Note: the PDK is modified. The flow below ran on IHP SG13G2 with a modified .lib file, in which the cells' delays, pin capacitances and power were randomly rescaled. The results are therefore not those of the original IHP SG13G2. The other PDK files (.lef, .gds, wire RC) are unchanged.

## config.mk

```make
export PLATFORM = ihp-sg13g2
export DESIGN_NAME = timebase_gen
export DESIGN_NICKNAME = d
export VERILOG_FILES = /design/src/rtl/timebase_gen.sv
export SDC_FILE = /design/constraint.sdc
export NUM_CORES = 1
export LEC_CHECK = 0
export BUFFER_PORTS_ARGS = -buffer_cell sg13g2_buf_2
export CAP_MARGIN = 40
export CORE_AREA = 20 20 94 97
export CTS_CLUSTER_DIAMETER = 40
export DETAILED_ROUTE_END_ITERATION = 10
export DIE_AREA = 0 0 114 117
export LIB_FILES = /design/modified/sg13g2_stdcell_typ_1p20V_25C.lib
export PLACE_DENSITY = 0.82
export SKIP_CTS_REPAIR_TIMING = 1
export SLEW_MARGIN = 40
export SYNTH_ARGS = -nofsm -noshare
export SYNTH_HDL_FRONTEND = slang
export SYNTH_SLANG_ARGS = --single-unit
export TNS_END_PERCENT = 100
```

## constraint.sdc

```tcl
create_clock -name clk -period 1.6 [get_ports clk]
set_clock_uncertainty 0.05 [all_clocks]
set_input_delay 0.16 -clock clk [delete_from_list [all_inputs] [get_ports clk]]
set_output_delay 0.16 -clock clk [all_outputs]
set_load 0.01 [all_outputs]
```

## src/rtl/timebase_gen.sv

```systemverilog
// Divides CLK_HZ to 1 Hz: pps square wave, second/minute strobes, FAST_HZ blink wave, 0..59 seconds.
// Latency: all outputs registered, aligned with the internal count (pps_tick high while count==0).
// Backpressure: none, free-running; sync restarts the second. Optional ppm trim under TIMEBASE_TRIM_EN.
module timebase_gen #(
    parameter int CLK_HZ  = 32768,
    parameter int FAST_HZ = 16,
    parameter int TRIM_W  = 8
) (
    input  logic              clk,
    input  logic              rstn,
    input  logic              sync,
    input  logic              trim_load,
    input  logic [TRIM_W-1:0] trim_val,
    output logic              pps,
    output logic              pps_tick,
    output logic              fst,
    output logic [5:0]        sec,
    output logic              min_tick
);

    localparam int CNT_W  = $clog2(CLK_HZ) + 1;
    localparam int HALF   = CLK_HZ / (2 * FAST_HZ);
    localparam int FAST_W = (HALF > 1) ? $clog2(HALF) : 1;

    localparam logic [CNT_W-1:0]  TC_BASE   = CNT_W'(CLK_HZ - 1);
    localparam logic [CNT_W-1:0]  PPS_ON    = CNT_W'(CLK_HZ / 2);
    localparam logic [FAST_W-1:0] FAST_LAST = FAST_W'(HALF - 1);
    localparam logic [5:0]        SEC_LAST  = 6'd59;

    logic [CNT_W-1:0]  count_q, count_d;
    logic [FAST_W-1:0] fast_q, fast_d;
    logic [5:0]        sec_q, sec_d;
    logic              pps_q, pps_d;
    logic              tick_q, tick_d;
    logic              fst_q, fst_d;
    logic              min_q, min_d;
    logic [CNT_W-1:0]  tc;
    logic              wrap;

`ifdef TIMEBASE_TRIM_EN
    logic [TRIM_W-1:0] trim_q, trim_d;

    always_comb begin
        trim_d = trim_load ? trim_val : trim_q;
    end

    always_ff @(posedge clk or negedge rstn) begin
        if (!rstn) begin
            trim_q <= '0;
        end else begin
            trim_q <= trim_d;
        end
    end

    // Trim only stretches/shrinks the last second of the minute; combinational so a load acts at once.
    always_comb begin
        tc = TC_BASE;
        if (sec_q == SEC_LAST) begin
            tc = TC_BASE + CNT_W'($signed(trim_q));
        end
    end
`else
    logic unused_trim;
    assign unused_trim = ^{trim_load, trim_val};

    always_comb begin
        tc = TC_BASE;
    end
`endif

    // >= rather than == so a trim that drops TC below the current count still wraps next edge.
    assign wrap = (count_q >= tc);

    always_comb begin
        count_d = count_q + CNT_W'(1);
        fast_d  = fast_q + FAST_W'(1);
        fst_d   = fst_q;
        sec_d   = sec_q;
        tick_d  = 1'b0;
        min_d   = 1'b0;
        if (sync) begin
            count_d = '0;
            fast_d  = '0;
            fst_d   = 1'b0;
            sec_d   = '0;
        end else if (wrap) begin
            count_d = '0;
            fast_d  = '0;
            fst_d   = 1'b0;
            tick_d  = 1'b1;
            if (sec_q == SEC_LAST) begin
                sec_d = '0;
                min_d = 1'b1;
            end else begin
                sec_d = sec_q + 6'd1;
            end
        end else if (fast_q == FAST_LAST) begin
            fast_d = '0;
            fst_d  = ~fst_q;
        end
        pps_d = (count_d >= PPS_ON);
    end

    always_ff @(posedge clk or negedge rstn) begin
        if (!rstn) begin
            count_q <= '0;
            fast_q  <= '0;
            sec_q   <= '0;
            pps_q   <= 1'b0;
            tick_q  <= 1'b0;
            fst_q   <= 1'b0;
            min_q   <= 1'b0;
        end else begin
            count_q <= count_d;
            fast_q  <= fast_d;
            sec_q   <= sec_d;
            pps_q   <= pps_d;
            tick_q  <= tick_d;
            fst_q   <= fst_d;
            min_q   <= min_d;
        end
    end

    assign pps      = pps_q;
    assign pps_tick = tick_q;
    assign fst      = fst_q;
    assign sec      = sec_q;
    assign min_tick = min_q;

endmodule
```

## ihp-sg13g2_excerpts/config.mk

```make
# Excerpt of ihp-sg13g2/config.mk
# The design's config.mk overrides what is set with ?=.
export DONT_USE_CELLS += \
sg13g2_lgcp_1 \
sg13g2_sighold \
sg13g2_slgcp_1 \
sg13g2_dfrbp_2
export IO_PLACER_V ?= Metal2
export IO_PLACER_H ?= Metal3
export MIN_ROUTING_LAYER    ?= Metal2
export MAX_ROUTING_LAYER    ?= Metal5
```

## ihp-sg13g2_excerpts/tech.lef

```lef
# Excerpt of ihp-sg13g2/lef/sg13g2_tech.lef
LAYER Metal1
  TYPE ROUTING ;
  DIRECTION HORIZONTAL ;
  PITCH 0.42 ;
  WIDTH 0.16 ;
END Metal1
LAYER Metal2
  TYPE ROUTING ;
  DIRECTION VERTICAL ;
  PITCH 0.48 ;
  WIDTH 0.20 ;
END Metal2
LAYER Metal3
  TYPE ROUTING ;
  DIRECTION HORIZONTAL ;
  PITCH 0.42 ;
  WIDTH 0.20 ;
END Metal3
LAYER Metal4
  TYPE ROUTING ;
  DIRECTION VERTICAL ;
  PITCH 0.48 ;
  WIDTH 0.20 ;
END Metal4
LAYER Metal5
  TYPE ROUTING ;
  DIRECTION HORIZONTAL ;
  PITCH 0.42 ;
  WIDTH 0.20 ;
END Metal5
# Excerpt of ihp-sg13g2/lef/sg13g2_stdcell.lef
SITE CoreSite
  CLASS CORE ;
  SIZE 0.48 BY 3.78 ;
END CoreSite
```

## ihp-sg13g2_excerpts/setRC.tcl

```tcl
# Excerpt of ihp-sg13g2/setRC.tcl
# Resistance in kohm and capacitance in pF, per um of wire. Final timing uses extracted values instead.
set_layer_rc -layer Metal2 -resistance 2.53519E-03 -capacitance 1.69121E-04
set_layer_rc -layer Metal3 -resistance 1.54329E-03 -capacitance 1.82832E-04
set_layer_rc -layer Metal4 -resistance 6.31424E-04 -capacitance 1.66454E-04
set_layer_rc -layer Metal5 -resistance 6.84051E-04 -capacitance 8.57431E-05
set_wire_rc -signal -resistance 2.07259E-03 -capacitance 1.73072E-04
set_wire_rc -clock -resistance 2.48603E-03 -capacitance 1.44812E-04
```

## ihp-sg13g2_excerpts/modified/cells.lib

```liberty
/* modified .lib (not the original values) */
/* Excerpt of the modified library that the flow read. It holds, for a selection of cell families,
   the type with the most total area after synthesis (run 1). It also covers part of the worst setup
   path after layout (run 1). Some of that path's arcs have their delay table, with only the index
   points near the path's slews and loads. Further tables are examples, with their first few index
   points only. Other cells, attributes and tables are omitted. */
/* /design/modified/sg13g2_stdcell_typ_1p20V_25C.lib (modified) */
library (sg13g2_stdcell_typ_1p20V_25C) {
  delay_model : table_lookup;
  capacitive_load_unit (1,pf);
  leakage_power_unit : "1pW";
  time_unit : "1ns";
  voltage_unit : "1V";
  nom_voltage : 1.2;
  power_lut_template (POWER_7x7ds1) {
    variable_1 : input_transition_time;
    variable_2 : total_output_net_capacitance;
  }
  lu_table_template (TIMING_DELAY_7x7ds1) {
    variable_1 : input_net_transition;
    variable_2 : total_output_net_capacitance;
  }
  power_lut_template (passive_POWER_7x1ds1) {
    variable_1 : input_transition_time;
  }
  cell (sg13g2_a21oi_1) {
    area : 9.072;
    cell_leakage_power : 77.8444;
    pin (Y) {
      direction : "output";
      function : "!((A1*A2)+B1)";
      max_capacitance : 0.3;
      timing () {
        related_pin : "A1";
        timing_sense : negative_unate;
        timing_type : combinational;
        cell_rise (TIMING_DELAY_7x7ds1) {
          index_1 ("0.0186, 0.0966, 0.174");
          index_2 ("0.001, 0.0234");
          values ( \
            "0.0623906, 0.237675", \
            "0.0966216, 0.280845", \
            "0.11536, 0.317141" \
          );
        }
      }
    }
    pin (A1) {
      direction : "input";
      capacitance : 0.00409893;
      rise_capacitance : 0.00406085;
      fall_capacitance : 0.00413701;
    }
    pin (A2) {
      direction : "input";
      capacitance : 0.00414731;
      rise_capacitance : 0.00421032;
      fall_capacitance : 0.0040843;
    }
    pin (B1) {
      direction : "input";
      capacitance : 0.00391447;
      rise_capacitance : 0.00401037;
      fall_capacitance : 0.00381859;
    }
  }
  cell (sg13g2_and4_1) {
    area : 14.5152;
    cell_leakage_power : 100.26;
    pin (X) {
      direction : "output";
      function : "(A*B*C*D)";
      max_capacitance : 0.3;
      timing () {
        related_pin : "A";
        timing_sense : positive_unate;
        timing_type : combinational;
        cell_rise (TIMING_DELAY_7x7ds1) {
          index_1 ("0.0186, 0.0966, 0.174");
          index_2 ("0.001, 0.0234");
          values ( \
            "0.0933021, 0.161253", \
            "0.117965, 0.186479", \
            "0.138108, 0.207374" \
          );
        }
      }
    }
    pin (A) {
      direction : "input";
      capacitance : 0.00300961;
      rise_capacitance : 0.00299263;
      fall_capacitance : 0.00302659;
    }
    pin (B) {
      direction : "input";
      capacitance : 0.00316965;
      rise_capacitance : 0.00321343;
      fall_capacitance : 0.00312586;
    }
    pin (C) {
      direction : "input";
      capacitance : 0.00316381;
      rise_capacitance : 0.00321941;
      fall_capacitance : 0.00310821;
    }
    pin (D) {
      direction : "input";
      capacitance : 0.00317392;
      rise_capacitance : 0.00324151;
      fall_capacitance : 0.00310632;
    }
  }
  cell (sg13g2_buf_1) {
    area : 7.2576;
    cell_leakage_power : 89.3568;
    pin (X) {
      direction : "output";
      function : "A";
      max_capacitance : 0.3;
      timing () {
        related_pin : "A";
        timing_sense : positive_unate;
        timing_type : combinational;
        cell_rise (TIMING_DELAY_7x7ds1) {
          index_1 ("0.0966, 0.174");
          index_2 ("0.0234, 0.039, 0.0648");
          values ( \
            "0.161166, 0.208305, 0.285865", \
            "0.184441, 0.23149, 0.309181" \
          );
        }
      }
    }
    pin (A) {
      direction : "input";
      capacitance : 0.00239919;
      rise_capacitance : 0.00243029;
      fall_capacitance : 0.00236809;
    }
  }
  cell (sg13g2_dfrbpq_1) {
    area : 48.9888;
    cell_leakage_power : 490.095;
    pin (Q) {
      direction : "output";
      function : "IQ";
      max_capacitance : 0.3;
      timing () {
        related_pin : "CLK";
        timing_sense : non_unate;
        timing_type : rising_edge;
        cell_rise (TIMING_DELAY_7x7ds1) {
          index_1 ("0.0186, 0.0966");
          index_2 ("0.001, 0.0234");
          values ( \
            "0.162564, 0.230418", \
            "0.201638, 0.27009" \
          );
        }
      }
    }
    pin (CLK) {
      direction : "input";
      capacitance : 0.00376676;
      rise_capacitance : 0.00403832;
      fall_capacitance : 0.00344995;
      internal_power () {
        rise_power (passive_POWER_7x1ds1) {
          index_1 ("0.0186, 0.0966");
          values ( \
            "0.0134771, 0.0130058" \
          );
        }
      }
    }
    pin (D) {
      direction : "input";
      capacitance : 0.00193068;
      rise_capacitance : 0.00191696;
      fall_capacitance : 0.00194442;
    }
    pin (RESET_B) {
      direction : "input";
      capacitance : 0.00691786;
      rise_capacitance : 0.00693136;
      fall_capacitance : 0.0069066;
    }
    ff (IQ,IQN) {
      clear : "RESET_B'";
      clocked_on : "CLK";
      next_state : "D";
    }
  }
  cell (sg13g2_inv_1) {
    area : 5.4432;
    cell_leakage_power : 44.7323;
    pin (Y) {
      direction : "output";
      function : "!(A)";
      max_capacitance : 0.3;
      timing () {
        related_pin : "A";
        timing_sense : negative_unate;
        timing_type : combinational;
        cell_rise (TIMING_DELAY_7x7ds1) {
          index_1 ("0.0186, 0.0966, 0.174");
          index_2 ("0.001, 0.0234");
          values ( \
            "0.027968, 0.11546", \
            "0.0541734, 0.173235", \
            "0.0672646, 0.219001" \
          );
        }
      }
    }
    pin (A) {
      direction : "input";
      capacitance : 0.00329757;
      rise_capacitance : 0.00335708;
      fall_capacitance : 0.00323807;
    }
  }
  cell (sg13g2_nand2b_1) {
    area : 9.072;
    pin (Y) {
      direction : "output";
      function : "!(!A_N*B)";
      max_capacitance : 0.3;
      timing () {
        related_pin : "B";
        timing_sense : negative_unate;
        timing_type : combinational;
        cell_rise (TIMING_DELAY_7x7ds1) {
          index_1 ("0.0186, 0.0966");
          index_2 ("0.0234, 0.039");
          values ( \
            "0.114014, 0.168728", \
            "0.168623, 0.224697" \
          );
        }
      }
    }
    pin (A_N) {
      direction : "input";
      capacitance : 0.00264577;
      rise_capacitance : 0.00268108;
      fall_capacitance : 0.00261047;
    }
    pin (B) {
      direction : "input";
      capacitance : 0.00356994;
      rise_capacitance : 0.00370958;
      fall_capacitance : 0.00343031;
    }
  }
  cell (sg13g2_nand4_1) {
    area : 10.8864;
    cell_leakage_power : 78.7517;
    pin (Y) {
      direction : "output";
      function : "!(A*B*C*D)";
      max_capacitance : 0.3;
    }
    pin (A) {
      direction : "input";
      capacitance : 0.00338782;
      rise_capacitance : 0.00342491;
      fall_capacitance : 0.0033507;
    }
    pin (B) {
      direction : "input";
      capacitance : 0.0035522;
      rise_capacitance : 0.00366624;
      fall_capacitance : 0.00343815;
    }
    pin (C) {
      direction : "input";
      capacitance : 0.0035743;
      rise_capacitance : 0.00370334;
      fall_capacitance : 0.00344527;
    }
    pin (D) {
      direction : "input";
      capacitance : 0.00353922;
      rise_capacitance : 0.0036831;
      fall_capacitance : 0.00339536;
    }
  }
  cell (sg13g2_nor2_1) {
    area : 7.2576;
    cell_leakage_power : 54.7295;
    pin (Y) {
      direction : "output";
      function : "!(A+B)";
      max_capacitance : 0.3;
      timing () {
        related_pin : "A";
        timing_sense : negative_unate;
        timing_type : combinational;
        cell_fall (TIMING_DELAY_7x7ds1) {
          index_1 ("0.0186, 0.0966, 0.174");
          index_2 ("0.001, 0.0234, 0.039");
          values ( \
            "0.0261529, 0.0797259, 0.115707", \
            "0.0534942, 0.128177, 0.166841", \
            "0.0691734, 0.164991, 0.210133" \
          );
        }
      }
      internal_power () {
        related_pin : "B";
        rise_power (POWER_7x7ds1) {
          index_1 ("0.0186, 0.0966, 0.174");
          index_2 ("0.001, 0.0234");
          values ( \
            "0.00225438, 0.00267604", \
            "0.00217019, 0.00242041", \
            "0.00232571, 0.00239808" \
          );
        }
      }
    }
    pin (A) {
      direction : "input";
      capacitance : 0.00364882;
      rise_capacitance : 0.00361462;
      fall_capacitance : 0.00368302;
    }
    pin (B) {
      direction : "input";
      capacitance : 0.00350287;
      rise_capacitance : 0.00359132;
      fall_capacitance : 0.00341441;
    }
  }
  cell (sg13g2_o21ai_1) {
    area : 9.072;
    cell_leakage_power : 112.71;
    pin (Y) {
      direction : "output";
      function : "!((A1+A2)*B1)";
      max_capacitance : 0.3;
      timing () {
        related_pin : "A1";
        timing_sense : negative_unate;
        timing_type : combinational;
        cell_rise (TIMING_DELAY_7x7ds1) {
          index_1 ("0.0186, 0.0966");
          index_2 ("0.001, 0.0234");
          values ( \
            "0.0621626, 0.207973", \
            "0.0886739, 0.23811" \
          );
        }
      }
    }
    pin (A1) {
      direction : "input";
      capacitance : 0.00441673;
      rise_capacitance : 0.00453808;
      fall_capacitance : 0.00429539;
    }
    pin (A2) {
      direction : "input";
      capacitance : 0.00437619;
      rise_capacitance : 0.00462108;
      fall_capacitance : 0.00413129;
    }
    pin (B1) {
      direction : "input";
      capacitance : 0.00420462;
      rise_capacitance : 0.0043225;
      fall_capacitance : 0.00408673;
    }
  }
  cell (sg13g2_or4_1) {
    area : 14.5152;
    cell_leakage_power : 157.618;
    pin (X) {
      direction : "output";
      function : "(A+B+C+D)";
      max_capacitance : 0.3;
      timing () {
        related_pin : "C";
        timing_sense : positive_unate;
        timing_type : combinational;
        cell_fall (TIMING_DELAY_7x7ds1) {
          index_1 ("0.174, 0.3294, 0.6408");
          index_2 ("0.001, 0.0234, 0.039");
          values ( \
            "0.219628, 0.310404, 0.35333", \
            "0.254645, 0.348491, 0.392103", \
            "0.306134, 0.40579, 0.45064" \
          );
        }
      }
    }
    pin (A) {
      direction : "input";
      capacitance : 0.00375238;
      rise_capacitance : 0.00377148;
      fall_capacitance : 0.00373329;
    }
    pin (B) {
      direction : "input";
      capacitance : 0.00362087;
      rise_capacitance : 0.00367176;
      fall_capacitance : 0.00356999;
    }
    pin (C) {
      direction : "input";
      capacitance : 0.00357337;
      rise_capacitance : 0.00364729;
      fall_capacitance : 0.00349946;
    }
    pin (D) {
      direction : "input";
      capacitance : 0.00345432;
      rise_capacitance : 0.00360553;
      fall_capacitance : 0.00330311;
    }
  }
  cell (sg13g2_xnor2_1) {
    area : 14.5152;
    cell_leakage_power : 171.395;
    pin (Y) {
      direction : "output";
      function : "!(A^B)";
      max_capacitance : 0.3;
      timing () {
        related_pin : "A";
        timing_sense : non_unate;
        timing_type : combinational;
        cell_rise (TIMING_DELAY_7x7ds1) {
          index_1 ("0.0186, 0.0966");
          index_2 ("0.001, 0.0234");
          values ( \
            "0.0451488, 0.154724", \
            "0.0680084, 0.181424" \
          );
        }
      }
      internal_power () {
        related_pin : "B";
        rise_power (POWER_7x7ds1) {
          index_1 ("0.0186, 0.0966");
          index_2 ("0.001, 0.0234, 0.039");
          values ( \
            "0.00811375, 0.00808003, 0.00789595", \
            "0.00776982, 0.00793062, 0.00789155" \
          );
        }
      }
    }
    pin (A) {
      direction : "input";
      capacitance : 0.00803916;
      rise_capacitance : 0.00808662;
      fall_capacitance : 0.0079917;
    }
    pin (B) {
      direction : "input";
      capacitance : 0.00727628;
      rise_capacitance : 0.00730674;
      fall_capacitance : 0.00724582;
    }
  }
}
```

(results with the modified .lib)
## Use of the excerpt's cells after synthesis (run 1)

Cells by type:

| library cell | count | area (um^2) |
|---|---|---|
| dfrbpq_1 | 34 | 1,665.6 |
| xnor2_1 | 16 | 232.2 |
| nor2_1 | 30 | 217.7 |
| nand4_1 | 9 | 98.0 |
| a21oi_1 | 7 | 63.5 |
| and4_1 | 3 | 43.5 |
| inv_1 | 7 | 38.1 |
| buf_1 | 5 | 36.3 |
| o21ai_1 | 4 | 36.3 |
| or4_1 | 1 | 14.5 |
| nand2b_1 | 1 | 9.1 |
| types not in the excerpt (13) | 42 | 469.9 |
| total | 159 | 2,924.8 |

## Cell delays on the worst setup path of the routed design (run 1)

Loads are pin plus wire capacitance. Wire resistance can move a delay away from a plain table lookup.

- Path type: register to register
- Launch clock arrival: 0.2454 ns

Arcs:

| library cell | pins | edges | wire delay to the input (ns) | input transition (ns) | load (pF) | cell delay (ns) |
|---|---|---|---|---|---|---|
| dfrbpq_1 | CLK->Q | rise->rise | 0.0000 | 0.0466 | 0.0215 | 0.2387 |
| nand4_1 | B->Y | rise->fall | 0.0003 | 0.0982 | 0.0193 | 0.3120 |
| or4_1 | C->X | fall->fall | 0.0004 | 0.3024 | 0.0099 | 0.2855 |
| nand2b_1 | B->Y | fall->rise | 0.0001 | 0.0682 | 0.0252 | 0.1548 |
| buf_1 | A->X | rise->rise | 0.0003 | 0.1469 | 0.0378 | 0.2196 |
| nor2_1 | A->Y | rise->fall | 0.0001 | 0.1725 | 0.0058 | 0.0892 |

- Data arrival time: 1.5465 ns
- Data required time: 1.6707 ns
- Path slack: 0.1241 ns

(results with the modified .lib)
==> summary.txt, run 1 <==
Status
  • Status: completed

STA
  • Min cycle time layout: 1.48 ns
  • Max-fanout violation count: 0
  • Final TNS setup: 0 ns
  • Tcrit/Tclk final: 92.2%
  • Finish-stage setup viols: 0
  • Final slew viol count: 0
  • Hold Violations, Final: 0
  • Worst slew margin: 87.9%
  • Worst slew pin tran: 0.302 ns
  • RSZ-0062 raised after global routing: no
  • Fmax: 678 MHz

GRT
  • Initial antenna violation count: 0
  • Global-route Metal3 utilization: 6.58%
  • Total track usage: 4.85%
  • Vias in the first global route: 1180
  • Gr ovfl total: 0
  • Global-route layer with the greatest usage: Metal2
  • First-pass GRT wire length: 7060 um
  • Largest net degree at the start of global routing: 9
  • GRT Metal2 Usage: 13.6%
  • Metal4 usage: 0%

Yosys
  • Yosys cell types: 24
  • Mean area per synthesized cell: 18.4 sq um
  • Complex-gate fraction of the synthesized area: 4.22%
  • Mux contribution to synthesized area: 0%
  • Post-synthesis cell area: 2920 sq um
  • Cells after Synth: 159
  • Sequential area share after synthesis: 56.9%
  • Post-Synthesis Net Count: 171
  • #FFs+latches synth: 34
  • XOR/XNOR Fraction of Synth Area: 12.4%
  • Synthesized-area fraction occupied by and/or/nand/nor cells: 22.8%
  • Largest family of logic cells by synthesized area: simple AND/OR/NAND/NOR gates
  • YS warnings: 1

Critical path
  • Crit-path cells: nand4_1, or4_1, nand2b_1, buf_1, nor2_1
  • Buffers & Inverters on Critical Path: 1
  • Crit-path slowest cell: nand4_1
  • Crit path max-delay family: simple AND/OR/NAND/NOR gates
  • WP data arrival: 1.55 ns
  • CP Launch Type: register
  • CP max FO: 8
  • Crit Path Class: register to register
  • Crit end category: register
  • Req. time, crit path: 1.67 ns
  • Critical path's largest stage delay: 0.31 ns

Layout
  • Layout cell share with drive strength beyond 1: 15.3%
  • Area Growth Syn to Fin: 13.2%
  • FF+latch area: 1670 sq um
  • Antenna fix cells: 0
  • Final std cells w/o fill: 196
  • Final Cell Area: 3310 sq um
  • Filler Cells Inserted: 263
  • Fin nets: 204
  • Multi-input gate area: 1150 sq um

Power
  • VDD IR max: 5.85 mV
  • Psw: 0.285 mW
  • Pint: 1.71 mW
  • Sw frac: 14.3%
  • Clock Power Share: 26.6%
  • Combinational fraction of design power: 1.9%
  • LEAKAGE: 142 nW
  • Reg power frac: 71.5%
  • Cell Pwr Density: 603 nW/um^2
  • Total power: 1.99 mW

Routing
  • WL Metal3: 1680 um
  • WL/cell: 22.3 um
  • Drt drc: 0
  • Via count: 1196
  • DR pass1 iterations: 4
  • Via density: 6.10
  • Initial DRC Count: 40
  • Metal4 wire len: 34 um
  • Final antenna-violating net count: 0
  • WL Metal2: 2660 um
  • Post-Route WL: 4380 um

CTS
  • Num CTS Buffers: 9
  • CTS Buffer Depth: 2
  • CTS tree: built
  • Clk Latency, worst-skew pair: 0.25 ns
  • H-tree levels: 3
  • Root buf cell: buf_4
  • CTS clk-pin slew, worst paths: 0.05 ns
  • CTS Sinks: 34

Floorplan
  • Rows: 19
  • Initial core utilization: 55.5%
  • Tapcells: 0
  • Top Ports: 22
  • DIE AREA: 13300 sq um
  • Placeable Area: 5270 sq um
  • Die H: 117 um
  • Chip Width: 114 um

Place
  • Detailed placement HPWL: 3180 um
  • GPL Wtd Cong: 0.464
  • Placed Area: 3070 sq um
  • PortBufs: 12
  • Dpl cells: 178

Worst hold path
  • Min-delay worst type: primary input to async pin

Run
  • Max-Cap Viols: 0
==> per-stage QoR <==
stage | setup slack (ns) | utilization (%) | hold slack (ns)
6_report | 0.124 | 62.7 | 0.114
5_1_grt | 0.00984 | 62.7 | 0.0975
4_1_cts | 0.0284 | 62.3 | 0.110
3_5_place_dp | 0.0545 | 58.1 | 0.281
3_3_place_gp | 0.103 | 58.1 | 0.269
2_1_floorplan | 0.130 | - | 0.211
==> sequential cells by signal (all words and copies together) (netlist names) <==
| signal | cells |
|---|---|
| pps | 1 |
| pps_tick | 1 |
| fast_q | 10 |
| min_tick | 1 |
| count_q | 14 |
| sec | 6 |
| fst | 1 |
==> placed cells by master (no fill, tap or decap), types with 2 or more instances in the layout <==
cell,instances
dfrbpq_1,34
nor2_1,30
xnor2_1,16
buf_4,15
buf_1,15
buf_2,14
nand4_1,9
xor2_1,9
nand2_1,8
inv_1,7
a21oi_1,7
nand3_1,6
nor3_1,5
nor4_1,4
o21ai_1,4
and4_1,3
and3_1,2
nand3b_1,2
==> cell families after synthesis <==
logic type             Yosys count
AND/OR/NAND/NOR                 73
flip-flops                      34
XOR/XNOR                        25
buffers and inverters           14
AO/OA/AOI/OAI                   13
==> per-layer routing <==
metal	up-vias	part of all wire, %
Metal3	12	38
Metal1	636	-
Metal5	-	0
Metal4	0	0.78
Metal2	548	61
==> layout make-up <==
type                            instances  share of cell area (%)
Sequential cell                        34                    50.3
Clock buffer                           15                    6.58
Inverter                                7                    1.15
Multi-Input combinational cell        111                    34.8
Timing Repair Buffer                   29                    7.13
==> power by group through the flow <==
stage	registers [mW]	clock network [mW]	logic (mW)
global route	1.42	0.579	0.0421
global placement	1.44	0	0.0362
detailed placement	1.44	0	0.0382
CTS	1.42	0.543	0.0385
finish	1.43	0.531	0.0381
floorplan	1.44	0	0.0194
==> worst reg2reg max path, stage by stage (launching register included) <==
cell,delay (ns)
dfrbpq_1,0.24
nand4_1,0.31
or4_1,0.29
nand2b_1,0.15
buf_1,0.22
nor2_1,0.09
==> final timing paths <==
path	from	to	slack, ns	cells after the start
max in group asynchronous	rstn	count_q[10]	1.01	2
setup reg to reg	count_q[8]	fast_q[7]	0.12	5
hold reg to reg	count_q[10]	count_q[10]	0.29	2
setup / recovery	count_q[8]	fast_q[7]	0.12	5
hold / removal	rstn	sec[1]	0.11	1
min in group clk	sync	fast_q[6]	0.18	3
==> synthesized netlist by cell type <==
cell      count  area (sq um)
nor2b_1       1          9.07
a21oi_1       7          63.5
nor3_1        5          45.4
nand4_1       9          98.0
buf_8         1          23.6
and4_1        3          43.5
nand2b_1      1          9.07
xnor2_1      16           232
nor4_1        4          43.5
nor2_1       30           218
a22oi_1       1          10.8
dfrbpq_1     34          1670
a21o_1        1          12.7
nand3b_1      2          25.4
nor4_2        1          21.8
buf_2         1          9.07
or4_1         1          14.5
and3_1        2          25.4
nand3_1       6          54.4
buf_1         5          36.3
nand2_1       8          58.1
o21ai_1       4          36.3
inv_1         7          38.1
xor2_1        9           131
No activity file was read; power rests on OpenSTA's default activity.
==> run 2: changes to the inputs <==
--- a/config.mk
+++ b/config.mk
@@ -11,8 +11,9 @@
 export CTS_CLUSTER_DIAMETER = 40
 export DETAILED_ROUTE_END_ITERATION = 10
 export DIE_AREA = 0 0 114 117
+export HOLD_SLACK_MARGIN = 0.15
 export LIB_FILES = /design/modified/sg13g2_stdcell_typ_1p20V_25C.lib
-export PLACE_DENSITY = 0.82
+export PLACE_DENSITY_LB_ADDON = 0.2
 export SKIP_CTS_REPAIR_TIMING = 1
 export SLEW_MARGIN = 40
 export SYNTH_ARGS = -nofsm -noshare
==> constraint.sdc (replaced) <==
create_clock -name clk -period 1.8 [get_ports clk]
set_clock_uncertainty 0.05 [all_clocks]
set_input_delay 0.18 -clock clk [delete_from_list [all_inputs] [get_ports clk]]
set_output_delay 0.18 -clock clk [all_outputs]
set_load 0.01 [all_outputs]
(results with the modified .lib)
==> summary.txt, run 2 (same netlist as run 1, synthesis figures left out) <==
GRT
  • Vias in the first global route: 1160 (-1.7%)
  • Initial antenna violation count: 0 (unchanged)
  • Largest net degree at the start of global routing: 9 (unchanged)
  • Total track usage: 4.73% (-0.12 points)
  • Gr ovfl total: 0 (unchanged)
  • First-pass GRT wire length: 6990 um (-0.92%)

STA
  • RSZ-0062 raised after global routing: no
  • Max-fanout violation count: 0 (unchanged)
  • Tcrit/Tclk final: 93.9% (+1.6 points)
  • Hold Violations, Final: 0 (unchanged)
  • Worst slew pin tran: 0.443 ns (+0.141 ns)
  • Final TNS setup: 0 ns (unchanged)
  • Finish-stage setup viols: 0 (unchanged)
  • Worst slew margin: 82.3% (-5.6 points)
  • Final slew viol count: 0 (unchanged)
  • Hold WS: 0.238 ns (+0.124 ns)
  • Min cycle time layout: 1.69 ns (+0.214 ns)
  • Fmax: 592 MHz (-13%)

Critical path
  • Beginning of the critical path: count_q[0]
  • FF-to-FF setup slack: 0.11 ns (about the same)
  • Critical path's largest stage delay: 0.38 ns (+0.07 ns)
  • Crit-path slowest cell: or4_1
  • Worst r2r src: count_q[0]
  • Buffers & Inverters on Critical Path: 1 (unchanged)
  • Req. time, crit path: 1.87 ns (+0.20 ns)
  • R2r endpoint: fst
  • WP data arrival: 1.76 ns (+0.21 ns)
  • Crit-path cells: nand4_1, or4_1, nand2b_1, buf_1, nor2_1
  • CP max FO: 7 (-1)
  • CP Launch Type: register
  • Crit path max-delay family: simple AND/OR/NAND/NOR gates
  • Worst-case reg-to-reg path depth: 5 (unchanged)
  • Crit Path Class: register to register
  • Crit end category: register

Worst hold path
  • Worst Hold Depth: 3
  • Beginning of the worst hold path: sync
  • Worst Hold Endpoint: sec[0]
  • Min-delay worst type: primary input to register

Routing
  • Post-Route WL: 4200 um (-4.1%)
  • Initial DRC Count: 59 (+48%)
  • WL Metal3: 1790 um (+6.9%)
  • WL Metal2: 2320 um (-13%)
  • Via density: 6.24 (+2.3%)
  • DR pass1 iterations: 4 (unchanged)
  • Drt drc: 0 (unchanged)
  • Metal4 wire len: 82 um (+140%)
  • WL/cell: 21.9 um (-2.1%)
  • Via count: 1198 (+0.17%)
  • Final antenna-violating net count: 0 (unchanged)

Layout
  • Fin util: 62.3% (-0.45 points)
  • Largest Register: count_q
  • Fin nets: 200 (-2.0%)
  • Layout cell share with drive strength beyond 1: 14.6% (-0.72 points)
  • Area Growth Syn to Fin: 12.3%
  • Max reg flops: 14 (unchanged)
  • Antenna fix cells: 0 (unchanged)
  • Most common cell after layout, fill and taps aside: dfrbpq_1
  • Most frequent cells in the layout: dfrbpq_1, nor2_1, xnor2_1

Place
  • GPL Wtd Cong: 0.463 (about the same)
  • PortBufs: 12 (unchanged)
  • Detailed placement HPWL: 3070 um (-3.2%)

Floorplan
  • Chip Width: 114 um (unchanged)
  • Die H: 117 um (unchanged)
  • Initial core utilization: 55.5% (unchanged)
  • Rows: 19 (unchanged)
  • Placeable Area: 5270 sq um (unchanged)
  • DIE AREA: 13300 sq um (unchanged)
  • Tapcells: 0 (unchanged)
  • Top Ports: 22 (unchanged)

CTS
  • CTS Buffer Depth: 2 (unchanged)
  • Clk Latency, worst-skew pair: 0.24 ns (about the same)
  • CTS Sinks: 34 (unchanged)
  • Root buf cell: buf_4
  • CTS clk-pin slew, worst paths: 0.05 ns (about the same)
  • Num CTS Buffers: 9 (unchanged)
  • CTS tree: built
  • H-tree levels: 3 (unchanged)

Run
  • Max-Cap Viols: 0 (unchanged)

Power
  • LEAKAGE: 147 nW (+2.9%)
  • Total power: 1.77 mW (-11%)
  • Cell Pwr Density: 538 nW/um^2 (-11%)
  • VDD IR max: 3.50 mV (-40%)

Status
  • Status: completed
-- run 2: layer usage --
metal	track usage (%)	share of wire [%]
Metal2	12.3	55
Metal4	0	2.0
Metal5	0	0
Metal3	7.10	43
-- run 2: final cells by class --
| class | instances | area, sq um |
|---|---|---|
| inverter | 7 | 38.1 |
| timing repair buffer | 25 | 212 |
| sequential | 34 | 1670 |
| multi-input combinational | 111 | 1150 |
| clock buffer | 15 | 218 |
| fill | 255 | 1990 |
-- run 2: tightest hold or removal path, cell delays in order --
cell	delay [ns]
buf_2	0.06
buf_1	0.18
nor2_1	0.08
-- run 2: stage by stage --
stage	std cells	area (sq um)	setup WS [ns]
after floorplan	159	2920	0.330
after global placement	176	3050	0.160
after detailed placement	176	3050	0.117
after CTS	191	3270	0.110
after global routing	192	3290	0.00526
final	192	3290	0.110
-- run 2: worst max-delay path by stage --
| stage | to | slack (ns) | cells after the start |
|---|---|---|---|
| 2_1_floorplan | sec[4] | 0.33 | 4 |
| 3_3_place_gp | count_q[1] | 0.16 | 5 |
| 3_5_place_dp | count_q[10] | 0.12 | 5 |
| 4_1_cts | count_q[10] | 0.11 | 5 |
| 5_1_grt | sec[4] | 0.005 | 4 |
| 6_report | fst | 0.11 | 5 |
-- run 2: where the power goes --
part / switching, mW / total [mW] / internal (mW)
clock: 0.212 / 0.466 / 0.254
sequential: 0.0110 / 1.27 / 1.26
combinational: 0.0241 / 0.0344 / 0.0103
total: 0.247 / 1.77 / 1.52
==> run 3: changes to the inputs <==
--- a/config.mk
+++ b/config.mk
@@ -13,6 +13,7 @@
 export DIE_AREA = 0 0 114 117
 export HOLD_SLACK_MARGIN = 0.15
 export LIB_FILES = /design/modified/sg13g2_stdcell_typ_1p20V_25C.lib
+export MAX_ROUTING_LAYER = Metal4
 export PLACE_DENSITY_LB_ADDON = 0.2
 export SKIP_CTS_REPAIR_TIMING = 1
 export SLEW_MARGIN = 40
(results with the modified .lib)
==> summary.txt, run 3 (same netlist as run 1, synthesis figures left out) <==
Status
  • Status: completed

GRT
  • Total track usage: 6.56% (+1.8 points)
  • Vias in the first global route: 1169 (+0.78%)
  • Gr ovfl total: 0 (unchanged)
  • Global-route layer with the greatest usage: Metal2
  • Global-route Metal3 utilization: 7.08% (-0.028 points)
  • Largest net degree at the start of global routing: 9 (unchanged)
  • First-pass GRT wire length: 7030 um (+0.51%)
  • Metal4 usage: 0% (unchanged)
  • GRT Metal2 Usage: 12.5% (+0.14 points)
  • Initial antenna violation count: 0 (unchanged)

Layout
  • Most frequent cells in the layout: dfrbpq_1, nor2_1, xnor2_1
  • Layout cell share with drive strength beyond 1: 14.6% (unchanged)
  • Area Growth Syn to Fin: 12.3% (unchanged)
  • Final std cells w/o fill: 192 (unchanged)
  • Antenna fix cells: 0 (unchanged)
  • Most common cell after layout, fill and taps aside: dfrbpq_1
  • Max reg flops: 14 (unchanged)
  • Fin nets: 200 (unchanged)
  • Largest Register: count_q

Place
  • Dpl cells: 176 (unchanged)
  • GPL Wtd Cong: 0.567 (+22%)
  • PortBufs: 12 (unchanged)
  • Detailed placement HPWL: 3070 um (unchanged)

Critical path
  • Crit end category: register
  • Crit-path slowest cell: or4_1
  • WP data arrival: 1.76 ns (about the same)
  • CP Launch Type: register
  • Critical path's largest stage delay: 0.38 ns (about the same)
  • Crit-path cells: nand4_1, or4_1, nand2b_1, buf_1, nor2_1
  • Req. time, crit path: 1.87 ns (about the same)
  • Buffers & Inverters on Critical Path: 1 (unchanged)
  • Crit Path Class: register to register
  • Crit path max-delay family: simple AND/OR/NAND/NOR gates
  • CP max FO: 7 (unchanged)

Power
  • LEAKAGE: 147 nW (unchanged)
  • Cell Pwr Density: 539 nW/um^2 (+0.14%)
  • VDD IR max: 3.50 mV (about the same)

CTS
  • Root buf cell: buf_4
  • Num CTS Buffers: 9 (unchanged)
  • CTS Buffer Depth: 2 (unchanged)
  • Clk Latency, worst-skew pair: 0.24 ns (about the same)
  • CTS Sinks: 34 (unchanged)
  • CTS clk-pin slew, worst paths: 0.05 ns (about the same)
  • CTS tree: built
  • H-tree levels: 3 (unchanged)

Floorplan
  • Initial core utilization: 55.5% (unchanged)
  • Tapcells: 0 (unchanged)
  • Rows: 19 (unchanged)
  • Top Ports: 22 (unchanged)
  • DIE AREA: 13300 sq um (unchanged)
  • Placeable Area: 5270 sq um (unchanged)
  • Chip Width: 114 um (unchanged)
  • Die H: 117 um (unchanged)

Worst hold path
  • Min-delay worst type: primary input to register

Routing
  • Initial DRC Count: 41 (-31%)
  • WL/cell: 22.0 um (+0.69%)
  • Via count: 1194 (-0.33%)
  • Final antenna-violating net count: 0 (unchanged)
  • Via density: 6.22 (-0.33%)
  • DR pass1 iterations: 4 (unchanged)
  • Post-Route WL: 4230 um (+0.69%)
  • Drt drc: 0 (unchanged)

Run
  • Max-Cap Viols: 0 (unchanged)

STA
  • Tcrit/Tclk final: 94.1% (+0.19 points)
  • Finish-stage setup viols: 0 (unchanged)
  • Max-fanout violation count: 0 (unchanged)
  • Worst slew pin tran: 0.444 ns (+0.00118 ns)
  • Worst slew margin: 82.3% (about the same)
  • RSZ-0062 raised after global routing: no
  • Fmax: 591 MHz (-0.21%)
  • Final TNS setup: 0 ns (unchanged)
  • Hold Violations, Final: 0 (unchanged)
  • Min cycle time layout: 1.69 ns (+0.00348 ns)
  • Final slew viol count: 0 (unchanged)
run 3: worst paths after layout:
| path | slack, ns | cells after the start | from | endpoint |
|---|---|---|---|---|
| setup / recovery | 0.11 | 5 | count_q[0] | fst |
| hold / removal | 0.24 | 3 | sync | sec[0] |
| setup reg to reg | 0.11 | 5 | count_q[0] | fst |
| hold reg to reg | 0.30 | 2 | fst | fst |
| max in group asynchronous | 0.78 | 3 | rstn | pps_tick |
| min in group asynchronous | 0.55 | 2 | rstn | fast_q[8] |
run 3: area by class of cell:
cell class              instances  area [sq um]
clock buffers                  15           218
fillers                       255          1990
inverters                       7          38.1
multi-input cells             111          1150
flip-flops and latches         34          1670
repair buffers                 25           212
run 3: routing by layer:
metal   wire (um)  up-vias
Metal1          -      629
Metal2       2380      546
Metal3       1770       19
Metal4         68        0
Metal5          0        -
run 3: worst register-to-register path, stage by stage (launching register included):
cell      delay [ns]
dfrbpq_1        0.28
nand4_1         0.32
or4_1           0.38
nand2b_1        0.24
buf_1           0.23
nor2_1          0.08
run 3: power breakdown:
group	total, mW	internal, mW	switching, mW
sequential	1.27	1.26	0.0110
combinational	0.0346	0.0103	0.0243
clock	0.468	0.254	0.214
total	1.77	1.52	0.249
run 3: stage by stage:
step	hold WS [ns]	util [%]	total power, mW	instance area [sq um]	setup WS, ns
floorplan	0.231	-	1.30	2920	0.330
global placement	0.269	57.9	1.32	3050	0.160
detailed placement	0.282	57.9	1.32	3050	0.117
CTS	0.147	62.0	1.78	3270	0.110
global route	0.232	62.3	1.81	3290	0.00526
finish	0.243	62.3	1.77	3290	0.107
